### config.mk
export PLATFORM = asap7
export DESIGN_NAME = pool_ctrl
export DESIGN_NICKNAME = d
export VERILOG_FILES = /design/src/rtl/pool_ctrl.sv
export SDC_FILE = /design/constraint.sdc
export NUM_CORES = 1
export LEC_CHECK = 0
export ABC_AREA = 1
export BUFFER_PORTS_ARGS = -buffer_cell BUFx3_ASAP7_75t_R
export CAP_MARGIN = 20
export CORE_MARGIN = 1
export CORE_UTILIZATION = 58
export CORNER = TC
export DETAILED_ROUTE_END_ITERATION = 6
export PLACE_DENSITY_LB_ADDON = 0.05
export SETUP_SLACK_MARGIN = 2.0
export SYNTH_ARGS = -nofsm -noshare
export SYNTH_HDL_FRONTEND = slang
export SYNTH_SLANG_ARGS = --single-unit
### constraint.sdc
# times in ps, capacitances in fF
create_clock -name Clk -period 395 [get_ports Clk]
set_input_delay 39.5 -clock Clk [delete_from_list [all_inputs] [get_ports Clk]]
set_output_delay 39.5 -clock Clk [all_outputs]
set_load 5 [all_outputs]
### src/rtl/pool_ctrl.sv
// 2x2 max-pool sequencer: reads four signed activations per output from GB, writes the
// maximum to BF and emits a 16-bit nonzero-flag word per group of sixteen outputs.
module pool_ctrl #(
    parameter int unsigned ADDR_WIDTH = 16,
    parameter int unsigned DATA_WIDTH = 8,
    parameter int unsigned NUM_WIDTH  = 12
) (
    input  logic                         Clk,
    input  logic                         Reset,
    input  logic                         cfg_val,
    output logic                         cfg_rdy,
    input  logic [ADDR_WIDTH-1:0]        cfg_gb_base,
    input  logic [ADDR_WIDTH-1:0]        cfg_bf_base,
    input  logic [NUM_WIDTH-1:0]         cfg_num_out,
    output logic                         POOLGB_rdy,
    output logic [ADDR_WIDTH-1:0]        POOLGB_addr,
    input  logic                         GBPOOL_val,
    input  logic signed [DATA_WIDTH-1:0] GBPOOL_data,
    output logic                         BF_val,
    input  logic                         BF_rdy,
    output logic [ADDR_WIDTH-1:0]        BF_addr,
    output logic signed [DATA_WIDTH-1:0] BF_data,
    output logic                         BF_flg_val,
    input  logic                         BF_flg_rdy,
    output logic [NUM_WIDTH-5:0]         BF_flg_addr,
    output logic [15:0]                  BF_flg_data,
    output logic                         busy,
    output logic                         done
);

    typedef enum logic [2:0] {StIdle, StRd, StWr, StFlg, StDone} state_e;

    state_e                         state_q, state_d;
    logic [ADDR_WIDTH-1:0]          gb_base_q, gb_base_d;
    logic [ADDR_WIDTH-1:0]          bf_base_q, bf_base_d;
    logic [NUM_WIDTH-1:0]           num_out_q, num_out_d;
    logic [NUM_WIDTH-1:0]           out_idx_q, out_idx_d;
    logic [1:0]                     k_q, k_d;
    logic signed [DATA_WIDTH-1:0]   max_q, max_d;
    logic [15:0]                    flag_q, flag_d;
    logic [NUM_WIDTH-5:0]           flg_addr_q, flg_addr_d;
    logic                           last_q, last_d;

    always_comb begin
        state_d    = state_q;
        gb_base_d  = gb_base_q;
        bf_base_d  = bf_base_q;
        num_out_d  = num_out_q;
        out_idx_d  = out_idx_q;
        k_d        = k_q;
        max_d      = max_q;
        flag_d     = flag_q;
        flg_addr_d = flg_addr_q;
        last_d     = last_q;
        unique case (state_q)
            StIdle: begin
                if (cfg_val) begin
                    gb_base_d = cfg_gb_base;
                    bf_base_d = cfg_bf_base;
                    num_out_d = cfg_num_out;
                    out_idx_d = '0;
                    k_d       = '0;
                    last_d    = 1'b0;
                    state_d   = (cfg_num_out == '0) ? StDone : StRd;
                end
            end
            StRd: begin
                if (GBPOOL_val) begin
                    k_d = k_q + 2'd1;
                    if (k_q == 2'd0 || GBPOOL_data > max_q) begin
                        max_d = GBPOOL_data;
                    end
                    if (k_q == 2'd3) begin
                        state_d = StWr;
                    end
                end
            end
            StWr: begin
                if (BF_rdy) begin
                    flag_d[out_idx_q[3:0]] = (max_q != '0);
                    out_idx_d  = out_idx_q + NUM_WIDTH'(1);
                    // Remember the group just written; out_idx has moved on by the flag write.
                    flg_addr_d = out_idx_q[NUM_WIDTH-1:4];
                    last_d     = (out_idx_q == num_out_q - NUM_WIDTH'(1));
                    if (out_idx_q[3:0] == 4'hF || out_idx_q == num_out_q - NUM_WIDTH'(1)) begin
                        state_d = StFlg;
                    end else begin
                        state_d = StRd;
                    end
                end
            end
            StFlg: begin
                if (BF_flg_rdy) begin
                    flag_d  = '0;
                    state_d = last_q ? StDone : StRd;
                end
            end
            StDone: state_d = StIdle;
            default: state_d = StIdle;
        endcase
    end

    always_ff @(posedge Clk) begin
        if (Reset) begin
            state_q    <= StIdle;
            gb_base_q  <= '0;
            bf_base_q  <= '0;
            num_out_q  <= '0;
            out_idx_q  <= '0;
            k_q        <= '0;
            max_q      <= '0;
            flag_q     <= '0;
            flg_addr_q <= '0;
            last_q     <= 1'b0;
        end else begin
            state_q    <= state_d;
            gb_base_q  <= gb_base_d;
            bf_base_q  <= bf_base_d;
            num_out_q  <= num_out_d;
            out_idx_q  <= out_idx_d;
            k_q        <= k_d;
            max_q      <= max_d;
            flag_q     <= flag_d;
            flg_addr_q <= flg_addr_d;
            last_q     <= last_d;
        end
    end

    // {out_idx, k} is exactly 4*out_idx + k.
    assign POOLGB_addr = gb_base_q + ADDR_WIDTH'({out_idx_q, k_q});
    assign BF_addr     = bf_base_q + ADDR_WIDTH'(out_idx_q);
    assign BF_data     = max_q;
    assign BF_flg_addr = flg_addr_q;
    assign BF_flg_data = flag_q;
    assign cfg_rdy     = (state_q == StIdle);
    assign POOLGB_rdy  = (state_q == StRd);
    assign BF_val      = (state_q == StWr);
    assign BF_flg_val  = (state_q == StFlg);
    assign busy        = (state_q != StIdle);
    assign done        = (state_q == StDone);

endmodule
* Word-level counts from Yosys, hierarchy flattened *
Index checks and enable logic that the tools add are counted.

operators by class
  eq/ne operators = 12
  order comparisons = 3
  muxes and demuxes = 24
  add/subtract/negate cells = 5
  reductions and logical operators = 18

operators by type and width
  kind                                                                    number
  16-bit two-way mux                                                      2
  16-bit one-hot mux with 2 select lines                                  1
  12-bit two-way mux                                                      2
  12-bit one-hot mux with 2 select lines                                  1
  3-bit two-way mux                                                       7
  16-bit by 12-bit adder with 16-bit output                               1
  16-bit by 14-bit adder with 16-bit output                               1
  16-bit bitwise mux                                                      1
  12-bit by 1-bit adder with 12-bit output (second input constant)        1
  12-bit equality test                                                    1
  12-bit logical NOT                                                      1
  3-bit one-hot mux with 4 select lines                                   1
  3-bit AND reduction                                                     4
  12-bit by 1-bit subtractor with 12-bit output (second input constant)   1
  8-bit greater-than comparator                                           1
  2-bit by 1-bit != test with 1-bit output (second input constant)        4
  8-bit nonzero test                                                      1
  3-bit by 2-bit equality test with 1-bit output (second input constant)  2
  2-bit two-way mux                                                       3
  2-bit nonzero test                                                      3
  4-bit by 5-bit < comparator with 1-bit output (second input constant)   1
  5-bit AND reduction                                                     1
  1-bit demux with 4-bit select                                           1
  4-bit equality test (second input constant)                             1
  other kinds (15)                                                        19

storage, ports and cells
  input port bits = 58
  word-level logic and storage cells = 72
  register bits after elaboration = 94

* Longest topological paths before layout *
Gate-level depths: netlist of the first run.

  depth after elaboration = 7
  gate-level depth with buffers = 13
  mapped depth without buffers = 12

* Least setup slack after synthesis of the first run *
No wires, ideal clock.

  path type = register to output
  start = register out_idx_q[1]
  end = output port BF_addr[15]
  data required time = 355.5 ps
  arrival time = 310.8 ps
  path buffers = 1
  slack = 44.7 ps
  cell stages (with the launch flop) = 11
  path through = DFFHQNx1 -> BUFx6f -> INVx1 -> FAx1 -> INVx1 -> FAx1 -> OR3x1 -> NAND2x1 -> AO21x1 -> AO21x1 -> XOR2x2

on the way
  word-level cells in the longest chain between the ends = 1

ends and longest elaborated chain
  what                                       RTL line  text
  start, declared                            37        logic [NUM_WIDTH-1:0] out_idx_q, out_idx_d;
  start signal, assigned                     120       out_idx_q <= out_idx_d;
  16-bit by 12-bit adder with 16-bit output  131       assign BF_addr = bf_base_q + ADDR_WIDTH'(out_idx_q);
  end, declared                              21        output logic [ADDR_WIDTH-1:0] BF_addr,

No other way between the ends.

* Final worst setup path of the first run *
Ends and elaborated chain as after synthesis.

==> results.toml, run 1 <==
[outcome]
status = "finished with violations"
violations = "setup timing"

[clocking]
clock_latency_ps = 67
clock_path_buffers = 2
cts_buffers = 9
cts-root-buf = "BUFx4"
cts_tree = "done"
htree_levels = 3
cts.clk_slew.worst_paths_ps = 30
clock-sinks = 94

[setup_path]
r2r-end = "out_idx_q[10]"
cp-startpoint = "out_idx_q[1]"
crit_arrival_ps = 373
reg2reg_from = "out_idx_q[0]"
reg2regPathDepth = 15
slowest_stage = "DFFHQNx1"
crit_chain = "INVx2 > FAx1 > INVx1 > FAx1 > OR3x1 > NAND2x1 > AO21x1 > AO21x1 > XOR2x2 > BUFx6f"
cp-start-kind = "register"
r2r_setup_slack_ps = 38
crit_type = "register to output pin"
crit_path_max_incr_delay_ps = 65
worstPathMaxFanout = 2
crit_required_ps = 356
endpoint_kind = "output pin"

[cells_and_area]
fin_util_pct = 72.5
area.sequential_sq_um = 27.5
multi_input_area_sq_um = 65.0
syn_to_final_growth_pct = 21.7
stdcell_count = 1157
fin_nets = 1117
diodes = 0
final_common_cell = "BUFx3"
nFillCells = 863
drive_above_1_share_pct = 46.9
final_cell_mix = "180 x BUFx3, 112 x INVx1, 88 x DFFHQNx1, 77 x OA21x2, 75 x NAND2x1"

[floorplan]
core_sq_um = 171
die_height_microns = 15.2
dieArea_sq_um = 232
initial_core_util_pct = 59.5
io_pins = 128
fp-row-count = 48
fp.dieW_microns = 15.2

[timing]
period_needed_ps = 412
setup_viol = 9
rsz0062_at_grt = "yes"
fmaxAchievable_ghz = 2.43
skew_ps = 4.65
worst_slack_ps = -17.0
slew_violations = 0
relSlewSlack_pct = 47.7
finalCritPeriodShare_pct = 104
tightest_slew_ps = 167
hold_viol = 0

[power_and_ir_drop]
power.leakage_uw = 0.125
p_int_uw = 767
pwr-share-comb_pct = 55.1
pwr-share-seq_pct = 31.9
power_frac_clock_pct = 13.0
vdd_ir_drop_max_uv = 3880
p_total_uw = 1350
swShare_pct = 43.0
p_per_area_nw_per_um2 = 10900
power.switching_uw = 579

[grt]
grt_overflow = 0
grt_pass1_vias = 7341
grt_pass1_wl_mm = 3.34
grt_max_degree = 72
track_usage_pct = 11.1

[min_path]
hold_path_end = "bf_base_q[14]"
worstHoldStart = "cfg_bf_base[14]"
hold_class = "input port to register"
min_path_cells = 3

[yosys]
ys_seq_elements = 94
synth_top_flop_cell = "DFFHQNx1"
synth_area_sq_um = 102
synthArstFlopShare_pct = 0
ys_seq_area_share_pct = 27.0
syn_inst = 857
synth-warning-count = 1
syn_area_per_cell_sq_um = 0.119
yosys.cell_types.count = 42
synth_nets = 918

[routing]
antenna_left = 0
dr.pass1.iters = 4
post_drt_wl_per_cell_microns = 1.82
route.m4.wl_microns = 187
drc = 0
drt_iter0_drc = 133
route.m3.wl_mm = 1.06
wl_mm = 2.11
vias_per_cell = 6.67
route.vias.total = 7722
wl_m2_microns = 783

[place]
dp_worst_setup_slack_ps = 27.2
dp.cells = 1051
dp_hpwl_mm = 1.61
gp_congestion = 0.568
port_buffers = 127

[job]
max_cap_viol_count = 0
-- worst max path at each step --
| stage | to | slack, ps |
|---|---|---|
| 6_report | BF_addr[15] | -17 |
| 5_1_grt | BF_addr[15] | -33 |
| 4_1_cts | BF_addr[15] | -20 |
| 3_5_place_dp | BF_addr[15] | 27 |
| 3_3_place_gp | BF_addr[15] | 34 |
| 2_1_floorplan | BF_addr[15] | 45 |
-- worst max-delay path, delay by kind of cell (launching register included) --
family / cells / cell delay [ps]
flip-flops: 1 / 65
AND/OR/NAND/NOR: 2 / 40
XOR/XNOR: 1 / 35
AO/OA/AOI/OAI: 2 / 52
adder cells (fa/ha/maj): 2 / 56
buffers and inverters: 3 / 55
-- area by class of cell --
type,count,area share (%)
clock buffers,11,1.15
clock inverters,5,0.294
inverters,128,4.76
multi-input cells,590,52.5
flip-flops and latches,94,22.2
well taps,96,2.26
repair buffers,233,16.8
-- layer usage --
layer  GRT usage, %  part of all wire (%)  vias up
M7                0                     0        -
M1                -                     -     3162
M6                0                     0        0
M4             2.52                   8.9       83
M5             3.36                   3.7        0
M3             22.9                    50      392
M2             24.8                    37     4085
-- synth_stat cells (all sizes together), types with 3 or more instances --
library cell	n	share of area (%)
NAND3	21	3.3
AND2	33	2.9
OR4	5	0.50
AO21	50	4.3
NAND2	84	7.6
BUF	45	4.2
DFFHQN	94	27
OA211	30	3.4
NOR3	6	0.95
NOR2	88	8.1
XOR2	38	6.0
INV	128	5.7
OA21	77	7.7
XNOR2	17	2.7
AND3	30	2.6
FA	3	0.60
OR3	8	0.69
AOI21	56	6.4
OAI21	31	3.6
-- per-stage QoR --
stage          setup TNS (ps)  instance area, sq um  hold slack (ps)
2_1_floorplan               0                   102             51.6
3_3_place_gp                0                   113             67.6
3_5_place_dp                0                   113             67.6
4_1_cts                  -138                   119           0.0741
5_1_grt                  -231                   124           0.0980
6_report                -53.9                   124             5.49
-- repair_timing --
| action | in CTS | in global routing |
|---|---|---|
| resized for setup | 22 | 31 |
| pin swaps | 15 | 33 |
| hold endpoints to repair | 33 | 5 |
| setup buffers | 20 | 33 |
| setup endpoints to repair | 16 | 18 |
| hold buffers | 32 | 5 |
-- cells by family (layout without fill, tap and decap cells) --
family | after synthesis | after routing | share of synthesized area, %
buffers and inverters | 173 | 377 | 9.92
XOR/XNOR | 55 | 55 | 8.69
flip-flops | 94 | 94 | 27.0
AO/OA/AOI/OAI | 252 | 252 | 26.6
AND/OR/NAND/NOR | 278 | 278 | 26.9
adder cells (fa/ha/maj) | 5 | 5 | 0.860
-- state kept, by name (all words and copies together), names as in the netlist --
signal	flops
bf_base_q	16
BF_data	8
last_q	1
num_out_q	12
gb_base_q	16
BF_flg_addr	8
state_q	3
k_q	2
out_idx_q	12
BF_flg_data	16
-- power by group through the flow --
stage               combinational, uW  clock, uW  sequential [uW]
finish                            742        176              429
global route                      773        185              433
CTS                               715        177              429
detailed placement                693          0              444
global placement                  685          0              443
floorplan                         602          0              428
No activity file was read; power rests on OpenSTA's default activity.
==> run 2, diff against run 1 <==
--- a/config.mk
+++ b/config.mk
@@ -14,6 +14,7 @@
 export DETAILED_ROUTE_END_ITERATION = 6
 export PLACE_DENSITY_LB_ADDON = 0.05
 export SETUP_SLACK_MARGIN = 2.0
+export SKIP_CTS_REPAIR_TIMING = 1
 export SYNTH_ARGS = -nofsm -noshare
 export SYNTH_HDL_FRONTEND = slang
 export SYNTH_SLANG_ARGS = --single-unit
==> run 2 against run 1 <==
The flow still finishes with violations (setup timing). Total power shrank 0.59%. Cell count shrank 1.2%. Non-clock buffer count is 14 lower. Utilization fell by 0.79 points. Critical endpoint unchanged. Largest cell class unchanged.
==> results.toml, run 2 (same netlist as run 1, synthesis figures left out) <==
[grt]
grt_max_degree = 72
grt_overflow = 0
grt_pass1_vias = 7033
grt_pass1_wl_mm = 3.24
track_usage_pct = 10.8

[min_path]
hold_class = "input port to register"

[power_and_ir_drop]
swShare_pct = 43.0
power.leakage_uw = 0.122
power_frac_clock_pct = 13.0
p_per_area_nw_per_um2 = 10900
vdd_ir_drop_max_uv = 3470
pwr-share-seq_pct = 32.1
p_int_uw = 763
power.switching_uw = 576
pwr-share-comb_pct = 54.8

[setup_path]
crit_arrival_ps = 386
crit_path_max_incr_delay_ps = 65
slowest_stage = "DFFHQNx1"
worstPathMaxFanout = 3
r2r_setup_slack_ps = 60
path_buf_inv = 2
path_delay_family = "flip-flops"
endpoint_kind = "output pin"
crit_required_ps = 356
cp-start-kind = "register"
crit_chain = "NOR2x1 > FAx1 > INVx1 > FAx1 > OR3x1 > NAND2x1 > AO21x1 > AO21x1 > XOR2x2 > BUFx6f"
crit_type = "register to output pin"

[place]
gp_congestion = 0.568
dp_hpwl_mm = 1.61
dp_worst_setup_slack_ps = 27.2
place_area_sq_um = 113
port_buffers = 127

[timing]
slew_violations = 0
rsz0062_at_grt = "yes"
setup_viol = 12
tightest_slew_ps = 171
setup_tns_ps = -110
relSlewSlack_pct = 46.5
fmaxAchievable_ghz = 2.35
skew_ps = 4.51
hold_viol = 0
period_needed_ps = 426
finalCritPeriodShare_pct = 108
worst_slack_ps = -30.7

[routing]
route.m4.wl_microns = 180
drt_iter0_drc = 146
post_drt_wl_per_cell_microns = 1.82
wl_m2_microns = 778
antenna_left = 0
wl_mm = 2.08
drc = 0
vias_per_cell = 6.74
route.vias.total = 7703
route.m3.wl_mm = 1.04
dr.pass1.iters = 6

[clocking]
clock-sinks = 94
clock_latency_ps = 66
cts-root-buf = "BUFx4"
clock_path_buffers = 2
cts_tree = "done"
cts_buffers = 9
cts.clk_slew.worst_paths_ps = 29
htree_levels = 3

[cells_and_area]
diodes = 0
drive_above_1_share_pct = 45.7
fin_nets = 1103
final_common_cell = "BUFx3"
final_cell_mix = "164 x BUFx3, 114 x INVx1, 88 x DFFHQNx1, 77 x OA21x2, 76 x NOR2x1"
syn_to_final_growth_pct = 20.4
finalInstanceArea_sq_um = 122

[floorplan]
io_pins = 128
fp-row-count = 48
dieArea_sq_um = 232
initial_core_util_pct = 59.5
fp.dieW_microns = 15.2
die_height_microns = 15.2
core_sq_um = 171

[outcome]
violations = "setup timing"
status = "finished with violations"

[job]
max_cap_viol_count = 0
[run 2: routing by layer]
layer	vias up	global-route usage [%]	share of wire [%]
M1	3135	-	-
M2	4110	24.4	37
M3	378	22.1	50
M4	80	2.46	8.7
M5	0	3.27	3.8
M6	0	0	0
M7	-	0	0
[run 2: final cells by class]
class / instances / area [sq um]
tap: 96 / 2.80
clock buffer: 11 / 1.43
timing repair buffer: 219 / 19.6
fill: 870 / 48.3
multi-input combinational: 590 / 64.8
sequential: 94 / 27.5
inverter: 128 / 5.86
clock inverter: 5 / 0.365
[run 2: worst paths after layout]
kind | startpoint | end | depth (start not counted)
min | cfg_bf_base[14] | bf_base_q[14] | 3
max | bf_base_q[0] | BF_addr[15] | 10
min reg2reg | BF_flg_addr[3] | BF_flg_addr[3] | 2
max reg2reg | out_idx_q[0] | out_idx_q[10] | 13
[run 2: power by group through the flow]
stage | clock network (uW) | registers (uW) | logic (uW)
after floorplan | 0 | 428 | 602
after global placement | 0 | 443 | 685
after detailed placement | 0 | 444 | 693
after CTS | 177 | 431 | 695
after global routing | 185 | 434 | 765
final | 175 | 430 | 734
[run 2: worst reg2reg max path, delay by kind of cell, from the launching register on]
kind	cells	stage delay, ps
AND/OR/NAND/NOR	10	177
buffers and inverters	2	50
flip-flops	1	65
AO/OA/AOI/OAI	1	33
[run 2: per-stage QoR]
stage	power, uW	instances	util, %	hold slack, ps
6_report	1340	1143	71.7	6.28
5_1_grt	1380	1143	71.7	0.0980
4_1_cts	1300	1067	67.0	-3.95
3_5_place_dp	1140	1051	66.0	67.6
3_3_place_gp	1130	1051	66.0	67.6
2_1_floorplan	1030	857	-	51.6
==> run 3, diff against run 2 <==
--- a/config.mk
+++ b/config.mk
@@ -9,8 +9,9 @@
 export BUFFER_PORTS_ARGS = -buffer_cell BUFx3_ASAP7_75t_R
 export CAP_MARGIN = 20
 export CORE_MARGIN = 1
-export CORE_UTILIZATION = 58
+export CORE_UTILIZATION = 50
 export CORNER = TC
+export CTS_BUF_LIST = BUFx2_ASAP7_75t_R
 export DETAILED_ROUTE_END_ITERATION = 6
 export PLACE_DENSITY_LB_ADDON = 0.05
 export SETUP_SLACK_MARGIN = 2.0
@@ -18,3 +19,4 @@
 export SYNTH_ARGS = -nofsm -noshare
 export SYNTH_HDL_FRONTEND = slang
 export SYNTH_SLANG_ARGS = --single-unit
+export TNS_END_PERCENT = 1
==> run 3 against run 2 <==
The flow still finishes with violations (setup timing). Global-route usage is 1.2 points lower. Maximum frequency is 3.0% lower. Non-clock buffer count is 15 higher. Clock skew is 5.5 ps higher. Highest routed layer unchanged.
==> results.toml, run 3 (same netlist as run 1, synthesis figures left out) <==
[outcome]
status = "finished with violations"
violations = "setup timing"

[power_and_ir_drop]
p_int_uw = 712
vdd_ir_drop_max_uv = 4440
p_per_area_nw_per_um2 = 10600
pwr-share-seq_pct = 33.1
power.leakage_uw = 0.116
power.switching_uw = 585
power_frac_clock_pct = 11.7
swShare_pct = 45.1
pwr-share-comb_pct = 55.2

[timing]
relSlewSlack_pct = 63.2
slew_violations = 0
period_needed_ps = 439
rsz0062_at_grt = "yes"
tightest_slew_ps = 118
hold_viol = 0
skew_ps = 9.99
fmaxAchievable_ghz = 2.28
finalCritPeriodShare_pct = 111
setup_viol = 17
worst_slack_ps = -44.0
setup_tns_ps = -481

[clocking]
clock_path_buffers = 2
cts.clk_slew.worst_paths_ps = 53
cts_tree = "done"
cts-root-buf = "BUFx2"
cts_buffers = 9
clock-sinks = 94
clock_latency_ps = 74
htree_levels = 3

[min_path]
hold_class = "input port to register"
min_path_cells = 3
worstHoldStart = "cfg_gb_base[5]"
hold_path_end = "gb_base_q[5]"

[cells_and_area]
drive_above_1_share_pct = 45.2
final_cell_mix = "138 x BUFx3, 118 x INVx1, 97 x BUFx2, 91 x DFFHQNx1, 79 x NOR2x1"
syn_to_final_growth_pct = 19.9
stdcell_count = 1166
final_common_cell = "BUFx3"
diodes = 0
fin_nets = 1118

[setup_path]
crit_chain = "XOR2x2 > NAND2x1 > INVx1 > NAND3x1 > AOI21x1 > OAI21x1 > AOI21x1 > XOR2x2 > BUFx3"
crit_path_max_incr_delay_ps = 92
crit_type = "register to output pin"
reg2reg_from = "out_idx_q[2]"
slowest_stage = "DFFHQNx1"
crit_arrival_ps = 400
crit_required_ps = 356
reg2regPathDepth = 13
r2r_setup_slack_ps = 48
endpoint_kind = "output pin"
path_delay_family = "flip-flops"
path_buf_inv = 2
cp-start-kind = "register"
worstPathMaxFanout = 6
r2r-end = "out_idx_q[11]"

[job]
max_cap_viol_count = 0

[floorplan]
initial_core_util_pct = 51.0
dieArea_sq_um = 264
io_pins = 128
core_sq_um = 199
die_height_microns = 16.3
fp-row-count = 52
fp.dieW_microns = 16.3

[routing]
post_drt_wl_per_cell_microns = 1.83
antenna_left = 0
wl_mm = 2.14
dr.pass1.iters = 3
route.vias.total = 7610
route.m3.wl_mm = 1.05
drc = 0
drt_iter0_drc = 112
wl_m2_microns = 862
route.m4.wl_microns = 150
vias_per_cell = 6.53

[grt]
grt_pass1_wl_mm = 3.29
grt_max_degree = 57
grt_overflow = 0
track_usage_pct = 9.54
grt_pass1_vias = 6980

[place]
dp.cells = 1058
gp_congestion = 0.559
port_buffers = 127
dp_hpwl_mm = 1.65
==> run 3: cell count changes in the layout (fill, tap and decap cells not counted), sizes merged <==
cell and change:
BUF +13, CKINVDC +2
==> run 3: worst max-delay path by stage <==
stage / startpoint / endpoint / slack, ps / depth (start not counted)
2_1_floorplan: out_idx_q[1] / BF_addr[15] / 45 / 10
3_3_place_gp: bf_base_q[0] / BF_addr[15] / 34 / 10
5_1_grt: bf_base_q[0] / BF_addr[15] / -62 / 10
3_5_place_dp: bf_base_q[0] / BF_addr[15] / 32 / 10
4_1_cts: bf_base_q[0] / BF_addr[15] / -60 / 10
6_report: out_idx_q[3] / BF_addr[13] / -44 / 9
==> run 3: metal layers <==
layer | global-route usage [%] | up-vias | share of wire [%]
M5 | 2.33 | 0 | 3.2
M6 | 0 | 0 | 0
M3 | 19.4 | 338 | 49
M2 | 22.3 | 4022 | 40
M7 | 0 | - | 0
M1 | - | 3166 | -
M4 | 2.10 | 84 | 7.0
==> run 3: area by class of cell <==
cell class                 count  area (sq um)
fill                        1095          77.5
multi-input combinational    590          64.2
sequential                    94          27.5
timing repair buffer         234          19.6
inverter                     128          5.80
tap                          104          3.03
clock inverter                 7          1.18
clock buffer                   9         0.656
==> run 3: per-stage QoR <==
| step | instance area (sq um) | utilization (%) | total power (uW) | hold WS [ps] | worst slack (ps) |
|---|---|---|---|---|---|
| 2_1_floorplan | 102 | - | 1030 | 51.6 | 44.7 |
| 3_3_place_gp | 113 | 56.6 | 1130 | 67.1 | 34.2 |
| 3_5_place_dp | 113 | 56.6 | 1140 | 67.4 | 31.6 |
| 4_1_cts | 115 | 57.6 | 1280 | -18.4 | -59.8 |
| 5_1_grt | 122 | 61.1 | 1340 | 0.613 | -61.9 |
| 6_report | 122 | 61.1 | 1300 | 7.71 | -44.0 |
==> run 3: power by group through the flow <==
stage | clock network, uW | registers [uW] | logic [uW]
6_report | 152 | 429 | 716
4_1_cts | 156 | 430 | 698
3_5_place_dp | 0 | 443 | 696
2_1_floorplan | 0 | 428 | 602
3_3_place_gp | 0 | 443 | 689
5_1_grt | 164 | 434 | 747
==> run 3: tightest hold or removal path, stage by stage <==
cell and delay (ps):
BUFx2 15, BUFx3 16, OA211x2 30
